This design was run with a modified .lib file in place of the original IHP SG13G2 PDK's. Gate delays, capacitances and power were changed (see the excerpt below), so these are not the results of the original IHP SG13G2. The PDK's .lef, .gds and wire RC files are unchanged.

<file path="config.mk">
export PLATFORM = ihp-sg13g2
export DESIGN_NAME = data_memory
export DESIGN_NICKNAME = d
export VERILOG_FILES = /design/src/rtl/data_memory.sv
export SDC_FILE = /design/constraint.sdc
export NUM_CORES = 2
export LEC_CHECK = 0
export BUFFER_PORTS_ARGS = -buffer_cell sg13g2_buf_2
export CAP_MARGIN = 10
export CORE_AREA = 17 17 585 588
export DETAILED_ROUTE_END_ITERATION = 7
export DIE_AREA = 0 0 602 605
export LIB_FILES = /design/modified/sg13g2_stdcell_typ_1p20V_25C.lib
export PLACE_DENSITY = 0.76
export SYNTH_ARGS = -nofsm -noshare
export SYNTH_HDL_FRONTEND = slang
export SYNTH_SLANG_ARGS = --single-unit
</file>
<file path="constraint.sdc">
create_clock -name clk -period 45.5 [get_ports clk]
set_clock_uncertainty 0.1 [all_clocks]
set_input_delay 0 -clock clk [delete_from_list [all_inputs] [get_ports clk]]
set_output_delay 0 -clock clk [all_outputs]
set_load 0.05 [all_outputs]
</file>
<file path="src/rtl/data_memory.sv">
// data_memory: word-addressed single-port RAM, synchronous write, combinational read.
// Ports: clk, reset (async, active-high, clears all words), write_enable,
//        addr (word index), writedata, readdata (word at addr).
// Optional feature macro: DATA_MEMORY_BOUNDS_CHECK_EN. When it is defined,
// addr >= DEPTH reads 0 and ignores writes. When it is not defined, addr wraps modulo DEPTH.
module data_memory #(
    parameter int DATA_WIDTH = 32,
    parameter int ADDR_WIDTH = 32,
    parameter int DEPTH      = 64
) (
    input  logic                  clk,
    input  logic                  reset,
    input  logic                  write_enable,
    input  logic [ADDR_WIDTH-1:0] addr,
    input  logic [DATA_WIDTH-1:0] writedata,
    output logic [DATA_WIDTH-1:0] readdata
);
    localparam int IDX = $clog2(DEPTH);
    logic [DATA_WIDTH-1:0] mem [DEPTH];
    logic [IDX-1:0]        idx;
    logic                  in_range;
    assign idx = addr[IDX-1:0];
`ifdef DATA_MEMORY_BOUNDS_CHECK_EN
    assign in_range = addr < ADDR_WIDTH'(DEPTH);
`else
    // Upper address bits are deliberately dropped so that the address wraps.
    logic addr_unused;
    assign addr_unused = ^addr;
    assign in_range = 1'b1;
`endif
    always_ff @(posedge clk or posedge reset) begin
        if (reset) begin
            for (int i = 0; i < DEPTH; i++) mem[i] <= '0;
        end else if (write_enable && in_range) begin
            mem[idx] <= writedata;
        end
    end
    assign readdata = in_range ? mem[idx] : '0;
endmodule

</file>
<file path="ihp-sg13g2_excerpts/config.mk">
# Excerpt of ihp-sg13g2/config.mk
# The design's config.mk overrides what is set with ?=.
export DONT_USE_CELLS += \
sg13g2_lgcp_1 \
sg13g2_sighold \
sg13g2_slgcp_1 \
sg13g2_dfrbp_2
export MIN_ROUTING_LAYER    ?= Metal2
export MAX_ROUTING_LAYER    ?= Metal5
</file>
<file path="ihp-sg13g2_excerpts/tech.lef">
# Excerpt of ihp-sg13g2/lef/sg13g2_tech.lef
LAYER Metal1
  TYPE ROUTING ;
  DIRECTION HORIZONTAL ;
  PITCH 0.42 ;
  WIDTH 0.16 ;
END Metal1
LAYER Metal2
  TYPE ROUTING ;
  DIRECTION VERTICAL ;
  PITCH 0.48 ;
  WIDTH 0.20 ;
END Metal2
LAYER Metal3
  TYPE ROUTING ;
  DIRECTION HORIZONTAL ;
  PITCH 0.42 ;
  WIDTH 0.20 ;
END Metal3
LAYER Metal4
  TYPE ROUTING ;
  DIRECTION VERTICAL ;
  PITCH 0.48 ;
  WIDTH 0.20 ;
END Metal4
LAYER Metal5
  TYPE ROUTING ;
  DIRECTION HORIZONTAL ;
  PITCH 0.42 ;
  WIDTH 0.20 ;
END Metal5
# Excerpt of ihp-sg13g2/lef/sg13g2_stdcell.lef
SITE CoreSite
  CLASS CORE ;
  SIZE 0.48 BY 3.78 ;
END CoreSite
</file>
<file path="ihp-sg13g2_excerpts/setRC.tcl">
# Excerpt of ihp-sg13g2/setRC.tcl
# kohm/um and pF/um, for estimates until the routed wires are extracted.
set_layer_rc -layer Metal2 -resistance 2.53519E-03 -capacitance 1.69121E-04
set_layer_rc -layer Metal3 -resistance 1.54329E-03 -capacitance 1.82832E-04
set_layer_rc -layer Metal4 -resistance 6.31424E-04 -capacitance 1.66454E-04
set_layer_rc -layer Metal5 -resistance 6.84051E-04 -capacitance 8.57431E-05
set_wire_rc -signal -resistance 2.07259E-03 -capacitance 1.73072E-04
set_wire_rc -clock -resistance 2.48603E-03 -capacitance 1.44812E-04
</file>
<file path="ihp-sg13g2_excerpts/modified/cells.lib">
/* Modified .lib (not the original IHP SG13G2 values) */
/* Excerpt of the modified library that the flow read. It holds, for a selection of cell families,
   the type with the most instances after synthesis. Some cells of the worst setup path after
   synthesis are included. Some of that path's arcs have their delay table, with only the index
   points near the path's slews and loads. Where several tables fit an arc's edges, the slowest sets
   its delay; tables that set no delay on this path are left out. Further tables are examples, with
   their first few index points only. Everything else is left out. */
/* /design/modified/sg13g2_stdcell_typ_1p20V_25C.lib (modified) */
library (sg13g2_stdcell_typ_1p20V_25C) {
  delay_model : table_lookup;
  capacitive_load_unit (1,pf);
  leakage_power_unit : "1pW";
  time_unit : "1ns";
  voltage_unit : "1V";
  input_threshold_pct_fall : 50;
  input_threshold_pct_rise : 50;
  nom_voltage : 1.2;
  output_threshold_pct_fall : 50;
  output_threshold_pct_rise : 50;
  slew_lower_threshold_pct_fall : 20;
  slew_lower_threshold_pct_rise : 20;
  slew_upper_threshold_pct_fall : 80;
  slew_upper_threshold_pct_rise : 80;
  power_lut_template (POWER_7x7ds1) {
    variable_1 : input_transition_time;
    variable_2 : total_output_net_capacitance;
  }
  lu_table_template (TIMING_DELAY_7x7ds1) {
    variable_1 : input_net_transition;
    variable_2 : total_output_net_capacitance;
  }
  power_lut_template (passive_POWER_7x1ds1) {
    variable_1 : input_transition_time;
  }
  cell (sg13g2_a221oi_1) {
    area : 14.5152;
    pin (Y) {
      direction : "output";
      function : "!((A1*A2)+(B1*B2)+C1)";
      timing () {
        related_pin : "A2";
        timing_sense : negative_unate;
        timing_type : combinational;
        when : "(A1 * B1 * !B2 * !C1)";
        cell_rise (TIMING_DELAY_7x7ds1) {
          index_1 ("0.0186, 0.0966, 0.174");
          index_2 ("0.001, 0.0234, 0.039");
          values ( \
            "0.105573, 0.283268, 0.405403", \
            "0.13251, 0.311325, 0.433644", \
            "0.15081, 0.332168, 0.454681" \
          );
        }
      }
    }
    pin (A1) {
      direction : "input";
      capacitance : 0.00302588;
      rise_capacitance : 0.00300008;
      fall_capacitance : 0.00305169;
    }
    pin (A2) {
      direction : "input";
      capacitance : 0.00306252;
      rise_capacitance : 0.00311178;
      fall_capacitance : 0.00301327;
    }
    pin (B1) {
      direction : "input";
      capacitance : 0.00298302;
      rise_capacitance : 0.00297453;
      fall_capacitance : 0.00299151;
    }
    pin (B2) {
      direction : "input";
      capacitance : 0.003081;
      rise_capacitance : 0.00314695;
      fall_capacitance : 0.00301506;
    }
    pin (C1) {
      direction : "input";
      capacitance : 0.00291302;
      rise_capacitance : 0.00299204;
      fall_capacitance : 0.002834;
    }
  }
  cell (sg13g2_a22oi_1) {
    area : 10.8486;
    cell_leakage_power : 90.2623;
    pin (Y) {
      direction : "output";
      function : "!((A1*A2)+(B1*B2))";
      internal_power () {
        related_pin : "B2";
        rise_power (POWER_7x7ds1) {
          index_1 ("0.0186, 0.0966");
          index_2 ("0.001, 0.0234");
          values ( \
            "0.00261978, 0.00286716", \
            "0.00235169, 0.00263824" \
          );
        }
      }
    }
    pin (A1) {
      direction : "input";
      capacitance : 0.00316568;
      rise_capacitance : 0.00314218;
      fall_capacitance : 0.00318918;
    }
    pin (A2) {
      direction : "input";
      capacitance : 0.0031576;
      rise_capacitance : 0.00321;
      fall_capacitance : 0.00310522;
    }
    pin (B1) {
      direction : "input";
      capacitance : 0.00309863;
      rise_capacitance : 0.00323855;
      fall_capacitance : 0.00295871;
    }
    pin (B2) {
      direction : "input";
      capacitance : 0.0030757;
      rise_capacitance : 0.00314037;
      fall_capacitance : 0.00301104;
    }
  }
  cell (sg13g2_and2_1) {
    area : 9.072;
    cell_leakage_power : 181.645;
    pin (X) {
      direction : "output";
      function : "(A*B)";
      timing () {
        related_pin : "A";
        timing_sense : positive_unate;
        timing_type : combinational;
        cell_rise (TIMING_DELAY_7x7ds1) {
          index_1 ("0.0186, 0.0966");
          index_2 ("0.001, 0.0234, 0.039");
          values ( \
            "0.0497231, 0.101311, 0.134089", \
            "0.0738654, 0.126184, 0.158904" \
          );
        }
      }
    }
    pin (A) {
      direction : "input";
      capacitance : 0.00221203;
      rise_capacitance : 0.0022136;
      fall_capacitance : 0.00221044;
    }
    pin (B) {
      direction : "input";
      capacitance : 0.00220642;
      rise_capacitance : 0.00225286;
      fall_capacitance : 0.00215998;
    }
  }
  cell (sg13g2_buf_1) {
    area : 7.2576;
    cell_leakage_power : 89.3568;
    pin (X) {
      direction : "output";
      function : "A";
    }
    pin (A) {
      direction : "input";
      capacitance : 0.00172018;
      rise_capacitance : 0.00174247;
      fall_capacitance : 0.00169788;
    }
  }
  cell (sg13g2_buf_4) {
    area : 14.5152;
    pin (X) {
      direction : "output";
      function : "A";
      timing () {
        related_pin : "A";
        timing_sense : positive_unate;
        timing_type : combinational;
        cell_rise (TIMING_DELAY_7x7ds1) {
          index_1 ("0.0186, 0.0966, 0.174");
          index_2 ("0.001, 0.0936");
          values ( \
            "0.0623592, 0.128895", \
            "0.0990546, 0.166632", \
            "0.125021, 0.194774" \
          );
        }
      }
    }
    pin (A) {
      direction : "input";
      capacitance : 0.00281363;
      rise_capacitance : 0.00293299;
      fall_capacitance : 0.00269428;
    }
  }
  cell (sg13g2_buf_8) {
    area : 23.5872;
    pin (X) {
      direction : "output";
      function : "A";
      timing () {
        related_pin : "A";
        timing_sense : positive_unate;
        timing_type : combinational;
        cell_rise (TIMING_DELAY_7x7ds1) {
          index_1 ("0.0186, 0.0966");
          index_2 ("0.001, 0.1872, 0.312");
          values ( \
            "0.049166, 0.113266, 0.151869", \
            "0.0824371, 0.147572, 0.186043" \
          );
        }
      }
    }
    pin (A) {
      direction : "input";
      capacitance : 0.00650999;
      rise_capacitance : 0.00661873;
      fall_capacitance : 0.00640127;
    }
  }
  cell (sg13g2_dfrbpq_1) {
    area : 48.9888;
    cell_leakage_power : 520.726;
    pin (Q) {
      direction : "output";
      function : "IQ";
      timing () {
        related_pin : "CLK";
        timing_sense : non_unate;
        timing_type : rising_edge;
        cell_rise (TIMING_DELAY_7x7ds1) {
          index_1 ("0.0186, 0.0966");
          index_2 ("0.001, 0.0234, 0.039");
          values ( \
            "0.110982, 0.157305, 0.188059", \
            "0.137657, 0.184388, 0.215225" \
          );
        }
      }
    }
    pin (CLK) {
      direction : "input";
      capacitance : 0.00246502;
      rise_capacitance : 0.00264272;
      fall_capacitance : 0.00225769;
      internal_power () {
        rise_power (passive_POWER_7x1ds1) {
          index_1 ("0.0186, 0.0966, 0.174");
          values ( \
            "0.0161283, 0.0155643, 0.0156029" \
          );
        }
      }
    }
    pin (D) {
      direction : "input";
      capacitance : 0.00126346;
      rise_capacitance : 0.00125448;
      fall_capacitance : 0.00127245;
    }
    pin (RESET_B) {
      direction : "input";
      capacitance : 0.00452713;
      rise_capacitance : 0.00453597;
      fall_capacitance : 0.00451976;
    }
    ff (IQ,IQN) {
      clear : "RESET_B'";
      clocked_on : "CLK";
      next_state : "D";
    }
  }
  cell (sg13g2_inv_1) {
    area : 5.4432;
    cell_leakage_power : 71.8236;
    pin (Y) {
      direction : "output";
      function : "!(A)";
      timing () {
        related_pin : "A";
        timing_sense : negative_unate;
        timing_type : combinational;
        cell_rise (TIMING_DELAY_7x7ds1) {
          index_1 ("0.0186, 0.0966");
          index_2 ("0.001, 0.0234");
          values ( \
            "0.0201534, 0.083199", \
            "0.0390367, 0.124831" \
          );
        }
      }
    }
    pin (A) {
      direction : "input";
      capacitance : 0.00289612;
      rise_capacitance : 0.00294839;
      fall_capacitance : 0.00284387;
    }
  }
  cell (sg13g2_mux2_1) {
    area : 18.144;
    cell_leakage_power : 280.826;
    pin (X) {
      direction : "output";
      function : "(!S*A0)+(S*A1)";
      timing () {
        related_pin : "A1";
        timing_sense : positive_unate;
        timing_type : combinational;
        cell_fall (TIMING_DELAY_7x7ds1) {
          index_1 ("0.0186, 0.0966, 0.174");
          index_2 ("0.001, 0.0234");
          values ( \
            "0.111543, 0.197533", \
            "0.147976, 0.235103", \
            "0.175604, 0.265174" \
          );
        }
      }
      internal_power () {
        related_pin : "S";
        rise_power (POWER_7x7ds1) {
          index_1 ("0.0186, 0.0966, 0.174");
          index_2 ("0.001, 0.0234, 0.039");
          values ( \
            "0.0118906, 0.0123892, 0.0124252", \
            "0.0117709, 0.0122442, 0.0123207", \
            "0.01173, 0.0121106, 0.0121913" \
          );
        }
      }
    }
    pin (A0) {
      direction : "input";
      capacitance : 0.00275274;
      rise_capacitance : 0.00279478;
      fall_capacitance : 0.0027107;
    }
    pin (A1) {
      direction : "input";
      capacitance : 0.00285576;
      rise_capacitance : 0.00289763;
      fall_capacitance : 0.0028139;
    }
    pin (S) {
      direction : "input";
      capacitance : 0.00499981;
      rise_capacitance : 0.00504562;
      fall_capacitance : 0.00495399;
    }
  }
  cell (sg13g2_mux4_1) {
    area : 38.1024;
    pin (X) {
      direction : "output";
      function : "(A0*(!S0*!S1))+(A1*(S0*!S1))+(A2*(!S0*S1))+(A3*(S0*S1))";
      timing () {
        related_pin : "S0";
        timing_sense : negative_unate;
        timing_type : combinational;
        when : "(A2 * !A3 * S1)";
        cell_fall (TIMING_DELAY_7x7ds1) {
          index_1 ("0.0186, 0.0966");
          index_2 ("0.001, 0.0234");
          values ( \
            "0.22406, 0.317146", \
            "0.269592, 0.362516" \
          );
        }
      }
    }
    pin (A0) {
      direction : "input";
      capacitance : 0.00275458;
      rise_capacitance : 0.00279762;
      fall_capacitance : 0.00271153;
    }
    pin (A1) {
      direction : "input";
      capacitance : 0.00273214;
      rise_capacitance : 0.00277254;
      fall_capacitance : 0.00269175;
    }
    pin (A2) {
      direction : "input";
      capacitance : 0.00275324;
      rise_capacitance : 0.00279457;
      fall_capacitance : 0.00271191;
    }
    pin (A3) {
      direction : "input";
      capacitance : 0.00281438;
      rise_capacitance : 0.00285456;
      fall_capacitance : 0.0027742;
    }
    pin (S0) {
      direction : "input";
      capacitance : 0.00816629;
      rise_capacitance : 0.00973235;
      fall_capacitance : 0.00660023;
    }
    pin (S1) {
      direction : "input";
      capacitance : 0.00496787;
      rise_capacitance : 0.00502257;
      fall_capacitance : 0.00491317;
    }
  }
  cell (sg13g2_nand2_1) {
    area : 7.2576;
    cell_leakage_power : 112.119;
    pin (Y) {
      direction : "output";
      function : "!(A*B)";
    }
    pin (A) {
      direction : "input";
      capacitance : 0.00227988;
      rise_capacitance : 0.00231284;
      fall_capacitance : 0.00224693;
    }
    pin (B) {
      direction : "input";
      capacitance : 0.00235271;
      rise_capacitance : 0.00244586;
      fall_capacitance : 0.00225956;
    }
  }
  cell (sg13g2_nand4_1) {
    area : 10.8864;
    pin (Y) {
      direction : "output";
      function : "!(A*B*C*D)";
      timing () {
        related_pin : "D";
        timing_sense : negative_unate;
        timing_type : combinational;
        cell_fall (TIMING_DELAY_7x7ds1) {
          index_1 ("0.0186, 0.0966");
          index_2 ("0.0234, 0.039, 0.0648");
          values ( \
            "0.318286, 0.467796, 0.714339", \
            "0.353782, 0.503732, 0.751272" \
          );
        }
      }
    }
    pin (A) {
      direction : "input";
      capacitance : 0.00226811;
      rise_capacitance : 0.00229295;
      fall_capacitance : 0.00224327;
    }
    pin (B) {
      direction : "input";
      capacitance : 0.00237817;
      rise_capacitance : 0.00245451;
      fall_capacitance : 0.00230182;
    }
    pin (C) {
      direction : "input";
      capacitance : 0.00239297;
      rise_capacitance : 0.00247935;
      fall_capacitance : 0.00230658;
    }
    pin (D) {
      direction : "input";
      capacitance : 0.00236948;
      rise_capacitance : 0.0024658;
      fall_capacitance : 0.00227316;
    }
  }
  cell (sg13g2_nor2_1) {
    area : 7.2576;
    cell_leakage_power : 111.117;
    pin (Y) {
      direction : "output";
      function : "!(A+B)";
      timing () {
        related_pin : "A";
        timing_sense : negative_unate;
        timing_type : combinational;
        cell_rise (TIMING_DELAY_7x7ds1) {
          index_1 ("0.0186, 0.0966");
          index_2 ("0.001, 0.0234");
          values ( \
            "0.0356557, 0.146979", \
            "0.055769, 0.173434" \
          );
        }
      }
    }
    pin (A) {
      direction : "input";
      capacitance : 0.00316231;
      rise_capacitance : 0.00313267;
      fall_capacitance : 0.00319195;
    }
    pin (B) {
      direction : "input";
      capacitance : 0.00303582;
      rise_capacitance : 0.00311248;
      fall_capacitance : 0.00295915;
    }
  }
  cell (sg13g2_o21ai_1) {
    area : 9.072;
    cell_leakage_power : 108.91;
    pin (Y) {
      direction : "output";
      function : "!((A1+A2)*B1)";
      timing () {
        related_pin : "A1";
        timing_sense : negative_unate;
        timing_type : combinational;
        cell_rise (TIMING_DELAY_7x7ds1) {
          index_1 ("0.0186, 0.0966, 0.174");
          index_2 ("0.001, 0.0234, 0.039");
          values ( \
            "0.0521364, 0.174429, 0.258168", \
            "0.0743717, 0.199705, 0.283664", \
            "0.0888295, 0.221337, 0.305603" \
          );
        }
      }
    }
    pin (A1) {
      direction : "input";
      capacitance : 0.00273096;
      rise_capacitance : 0.00280599;
      fall_capacitance : 0.00265593;
    }
    pin (A2) {
      direction : "input";
      capacitance : 0.00270589;
      rise_capacitance : 0.00285731;
      fall_capacitance : 0.00255446;
    }
    pin (B1) {
      direction : "input";
      capacitance : 0.0025998;
      rise_capacitance : 0.00267269;
      fall_capacitance : 0.00252691;
    }
  }
  cell (sg13g2_or4_1) {
    area : 14.5152;
    cell_leakage_power : 99.2872;
    pin (X) {
      direction : "output";
      function : "(A+B+C+D)";
      timing () {
        related_pin : "A";
        timing_sense : positive_unate;
        timing_type : combinational;
        cell_rise (TIMING_DELAY_7x7ds1) {
          index_1 ("0.0186, 0.0966, 0.174");
          index_2 ("0.001, 0.0234, 0.039");
          values ( \
            "0.048636, 0.0987775, 0.130591", \
            "0.0796536, 0.129685, 0.161509", \
            "0.101087, 0.152008, 0.183716" \
          );
        }
      }
    }
    pin (A) {
      direction : "input";
      capacitance : 0.00225143;
      rise_capacitance : 0.00226289;
      fall_capacitance : 0.00223997;
    }
    pin (B) {
      direction : "input";
      capacitance : 0.00217252;
      rise_capacitance : 0.00220306;
      fall_capacitance : 0.00214199;
    }
    pin (C) {
      direction : "input";
      capacitance : 0.00214402;
      rise_capacitance : 0.00218837;
      fall_capacitance : 0.00209968;
    }
    pin (D) {
      direction : "input";
      capacitance : 0.00207259;
      rise_capacitance : 0.00216332;
      fall_capacitance : 0.00198187;
    }
  }
}
</file>
(results with the modified .lib)
== The excerpt's cells in the synthesized netlist ==
Instances and area
  mux2_1: number 2377, area of all instances 43128.3 um^2
  dfrbpq_1: number 2048, area of all instances 100329.1 um^2
  a22oi_1: number 361, area of all instances 3916.3 um^2
  buf_1: number 286, area of all instances 2075.7 um^2
  buf_8: number 260, area of all instances 6132.7 um^2
  buf_4: number 214, area of all instances 3106.3 um^2
  a221oi_1: number 202, area of all instances 2932.1 um^2
  o21ai_1: number 194, area of all instances 1760.0 um^2
  mux4_1: number 167, area of all instances 6363.1 um^2
  nor2_1: number 143, area of all instances 1037.8 um^2
  nand2_1: number 90, area of all instances 653.2 um^2
  and2_1: number 39, area of all instances 353.8 um^2
  nand4_1: number 27, area of all instances 293.9 um^2
  or4_1: number 13, area of all instances 188.7 um^2
  inv_1: number 8, area of all instances 43.5 um^2
  types not in the excerpt (18): number 406, area of all instances 4151.3 um^2
  all cells: number 6835, area of all instances 176465.8 um^2

== Cell delays on the worst setup path before layout ==
OpenSTA, ideal clock, no wires.
Launch
  kind: input port to output port
  arrival at the input port: 0.0000 ns
Arcs
  buf_8: pins A to X, transitions rise to rise, slew at the input 0.0000 ns, load capacitance 0.0344 pF, cell delay 0.0527 ns, output arrival 0.0527 ns
  buf_16: pins A to X, transitions rise to rise, slew at the input 0.0261 ns, load capacitance 0.0419 pF, cell delay 0.0596 ns, output arrival 0.1123 ns
  buf_16: pins A to X, transitions rise to rise, slew at the input 0.0217 ns, load capacitance 0.0367 pF, cell delay 0.0568 ns, output arrival 0.1691 ns
  buf_4: pins A to X, transitions rise to rise, slew at the input 0.0204 ns, load capacitance 0.0688 pF, cell delay 0.1120 ns, output arrival 0.2811 ns
  mux4_1: pins S0 to X, transitions rise to fall, slew at the input 0.0735 ns, load capacitance 0.0028 pF, cell delay 0.2636 ns, output arrival 0.5447 ns
  mux2_1: pins A1 to X, transitions fall to fall, slew at the input 0.0437 ns, load capacitance 0.0030 pF, cell delay 0.1310 ns, output arrival 0.6757 ns
  a221oi_1: pins A2 to Y, transitions fall to rise, slew at the input 0.0412 ns, load capacitance 0.0025 pF, cell delay 0.1250 ns, output arrival 0.8007 ns
  nand4_1: pins D to Y, transitions rise to fall, slew at the input 0.0898 ns, load capacitance 0.0500 pF, cell delay 0.6061 ns, output arrival 1.4068 ns
At the end point
  data arrival time: 1.4068 ns
  data required time: 45.4000 ns
  slack: 43.9932 ns

(results with the modified .lib)
==> implementation parameters <==
Parameter                              Value

Run status
  Run status    finished, violations left
  Violations in the final reports    fanout limit

Drt
  Metal2 wire length    202 mm
  Metal3 routed WL    199 mm
  Routed wire per std cell    55.2 µm
  Detailed Routing Iterations Pass 1    5
  Remaining antenna violation count after routing    0
  Mean number of vias per cell    8.31
  DRC marker count from the first detailed-route iteration    5204
  Metal4 wire length    26.6 mm
  DRC    0
  Number of vias after detailed routing    64.7k
  Total wirelength of the detailed-routed design    430 mm

Synth
  Sequential element share of the synthesized area    0.569
  Post-Synthesis Mean Instance Area    25.8 µm²
  Post-synthesis cell count    6835
  Syn_nets    6902
  Count of distinct cell types in the synthesized netlist    33
  Yosys warns    1
  Post-synth top area share    0.569
  Number of flip-flops and latches in the synthesized netlist    2048
  Synth area leaders    sg13g2_dfrbpq_1 (57%), sg13g2_mux2_1 (24%), sg13g2_mux4_1 (3.6%)
  Leading area contributor after synthesis    sg13g2_dfrbpq_1
  Post-synthesis cell area    176000 µm²

Placed design
  Final Wtd Congestion    0.498
  DP Worst Slack    41.98 ns
  Count of buffers from port buffering    72
  Detailed-placement wirelength estimate    311 mm

Finish
  Largest register by flop count    mem
  Biggest regs    mem x2048
  Share of cells above drive strength 1    0.0536
  Area added between synthesis and finish    8.01%
  Max FFs per register    2048
  Nets@finish    7853

Flow run
  Max-cap viol count    0

Critical path
  Critical path capture point type    output pin
  Critical path type    in -> out
  Required time worst endpoint    45.40 ns
  Sort of element at the start of the critical path    input pin
  Critical Path AT    3.46 ns
  Max Fanout on Critical Path    8

CTS
  Number of gates resized after cts    0
  Post-CTS setup buffer count    0
  Clock latency of the later-clocked register in the worst-skew pair    0.36 ns
  CTS tree    done
  Clock transition at the registers of the reported paths    0.02 ns
  Max clock buf depth    4
  Clock tree root buffer cell    sg13g2_buf_16
  CTS buffer count    337
  Count of clock tree sinks    2048
  CTS H-tree lvls    6

Pwr
  Switching part of the total power    0.121
  Relative contribution of combinational cells to total power    0.068
  PnR Total Power    6.15 mW
  Switching power of the nets    0.742 mW
  Leakage    8900 nW
  Sequential share of power    0.667
  Clock power share    0.265
  Cell-internal power    5.40 mW
  Peak VDD IR    0.000565 V
  Power per cell area    32.3 nW/µm²

Global route
  Wire length of the first global-routing pass    602 mm
  Sum of overflow across all layers after global routing    0
  Via count of the first global-routing pass    66.1k
  Antenna violations before repair    1
  GRT Resource Usage Total    0.146
  Pin count of the biggest net entering global routing    17

Timing
  Max transition margin    0.484
  Setup slack after layout    41.94 ns
  Final-report setup violation count    0
  Clock period minus worst slack    3.56 ns
  RSZ-0062 raised after global routing    no
  Total negative slack    0 ns
  Final clock period utilization by the worst path    0.0782
  Max-fanout violation count    2
  Highest Clock Rate    281 MHz
  Pins Over Slew Limit    0
  Measured slew at the worst slew-check pin    1.29 ns
  Final Hold Vio Count    0

Die
  Initial standard-cell utilization of the core    0.549
  Number of ports placed on the die boundary    99
  Die boundary height    605 µm
  Total number of tap cells    0
  Die width    602 µm
  Number of core rows    150
  Die Area    364000 µm²
  Standard cell core area    322000 µm²

Hold path
  Hold Crit Class    in -> reg
cells in the final DEF, fill, tap and decap left out, types with 59 or more instances in the layout:
cell type             synthesis  layout
sg13g2_a21oi_1              143     143
sg13g2_a221oi_1             202     202
sg13g2_a22oi_1              361     361
sg13g2_buf_1                286    1335
sg13g2_buf_16                 8     337
sg13g2_buf_2                 87      73
sg13g2_dfrbpq_1            2048    2048
sg13g2_dlygate4sd3_1          0      59
sg13g2_mux2_1              2377    2377
sg13g2_mux4_1               167     167
sg13g2_nand2_1               90      90
sg13g2_nor2_1               143     143
sg13g2_o21ai_1              194     194
layout make-up:
class	instances	area [µm²]
Sequential cell	2048	100000
Inverter	9	50.8
Timing Repair Buffer	1467	11300
Fill cell	14600	131000
Antenna cell	2	10.9
Clock buffer	337	15300
Multi-Input combinational cell	3923	63600
Yosys cell counts:
| master | instances |
|---|---|
| sg13g2_mux2_1 | 2377 |
| sg13g2_dfrbpq_1 | 2048 |
| sg13g2_a22oi_1 | 361 |
| sg13g2_buf_1 | 286 |
| sg13g2_buf_8 | 260 |
| sg13g2_buf_4 | 214 |
| sg13g2_a221oi_1 | 202 |
| sg13g2_o21ai_1 | 194 |
| sg13g2_mux4_1 | 167 |
| sg13g2_a21oi_1 | 143 |
| sg13g2_nor2_1 | 143 |
| sg13g2_nand2_1 | 90 |
| sg13g2_buf_2 | 87 |
| sg13g2_nand3_1 | 45 |
| sg13g2_nand2b_1 | 42 |
| sg13g2_and2_1 | 39 |
| sg13g2_a21o_1 | 32 |
| sg13g2_nand4_1 | 27 |
| sg13g2_nor2b_1 | 17 |
| sg13g2_or4_1 | 13 |
| sg13g2_buf_16 | 8 |
| sg13g2_inv_1 | 8 |
| sg13g2_or2_1 | 8 |
| sg13g2_and3_1 | 7 |
| sg13g2_nor3_1 | 4 |
| sg13g2_nand3b_1 | 3 |
| sg13g2_nor2b_2 | 3 |
| sg13g2_nor2_2 | 2 |
| sg13g2_and4_1 | 1 |
| sg13g2_inv_2 | 1 |
| sg13g2_nand2_2 | 1 |
| sg13g2_nor4_1 | 1 |
| sg13g2_or3_1 | 1 |
final timing paths:
kind / endpoint / depth (start not counted) / slack [ns] / from
max: readdata[26] / 15 / 41.94 / addr[1]
min: mem[657] / 3 / 0.13 / writedata[17]
max reg2reg: mem[879] / 1 / 45.02 / mem[879]
min reg2reg: mem[157] / 2 / 0.14 / mem[157]
max in group asynchronous: mem[902] / 15 / 42.62 / reset
min in group asynchronous: mem[1356] / 3 / 0.28 / reset
worst max-delay path, stage by stage:
cell and delay (ns):
sg13g2_buf_2 0.13, sg13g2_buf_1 0.24, sg13g2_buf_1 0.19, sg13g2_buf_1 0.21, sg13g2_buf_1 0.21, sg13g2_buf_1 0.20, sg13g2_buf_1 0.22, sg13g2_buf_1 0.21
sg13g2_buf_1 0.31, sg13g2_buf_1 0.30, sg13g2_mux4_1 0.36, sg13g2_mux2_1 0.19, sg13g2_a221oi_1 0.13, sg13g2_nand4_1 0.33, sg13g2_buf_2 0.20
timing repair:
action | in CTS | in global routing
endpoints found under the setup margin | 0 | 0
endpoints found under the hold margin | 944 | 0
hold buffers | 59 | 0
power by group through the flow:
stage | combinational, mW | sequential (mW) | clock, mW
after CTS | 0.413 | 4.10 | 1.61
after global routing | 0.441 | 4.12 | 1.67
final | 0.419 | 4.11 | 1.63
after floorplan | 0.330 | 4.51 | 0
after detailed placement | 0.405 | 4.13 | 0
after global placement | 0.396 | 4.12 | 0
per-stage QoR:
step	utilization	hold slack, ns	cell area (µm²)	cells
finish	0.593	0.129	191000	7786
global route	0.593	0.0158	191000	7785
CTS	0.593	0.0104	191000	7784
detailed placement	0.542	0.106	174000	7388
global placement	0.542	0.104	174000	7388
floorplan	-	0.105	176000	6835
metal layers:
layer,global-route usage,vias to the layer above,share of wire
Metal1,-,28800,-
Metal2,0.334,33000,0.47
Metal3,0.246,2748,0.46
Metal4,0.0119,158,0.062
Metal5,0.00101,-,0.0040
kinds of logic after synthesis:
group,synth area share
muxes,0.280
DFF,0.569
AOI/OAI and AO/OA,0.0584
buffers and inverters,0.0709
and+or+nand+nor,0.0216
Power figures use the tool's default switching activity.
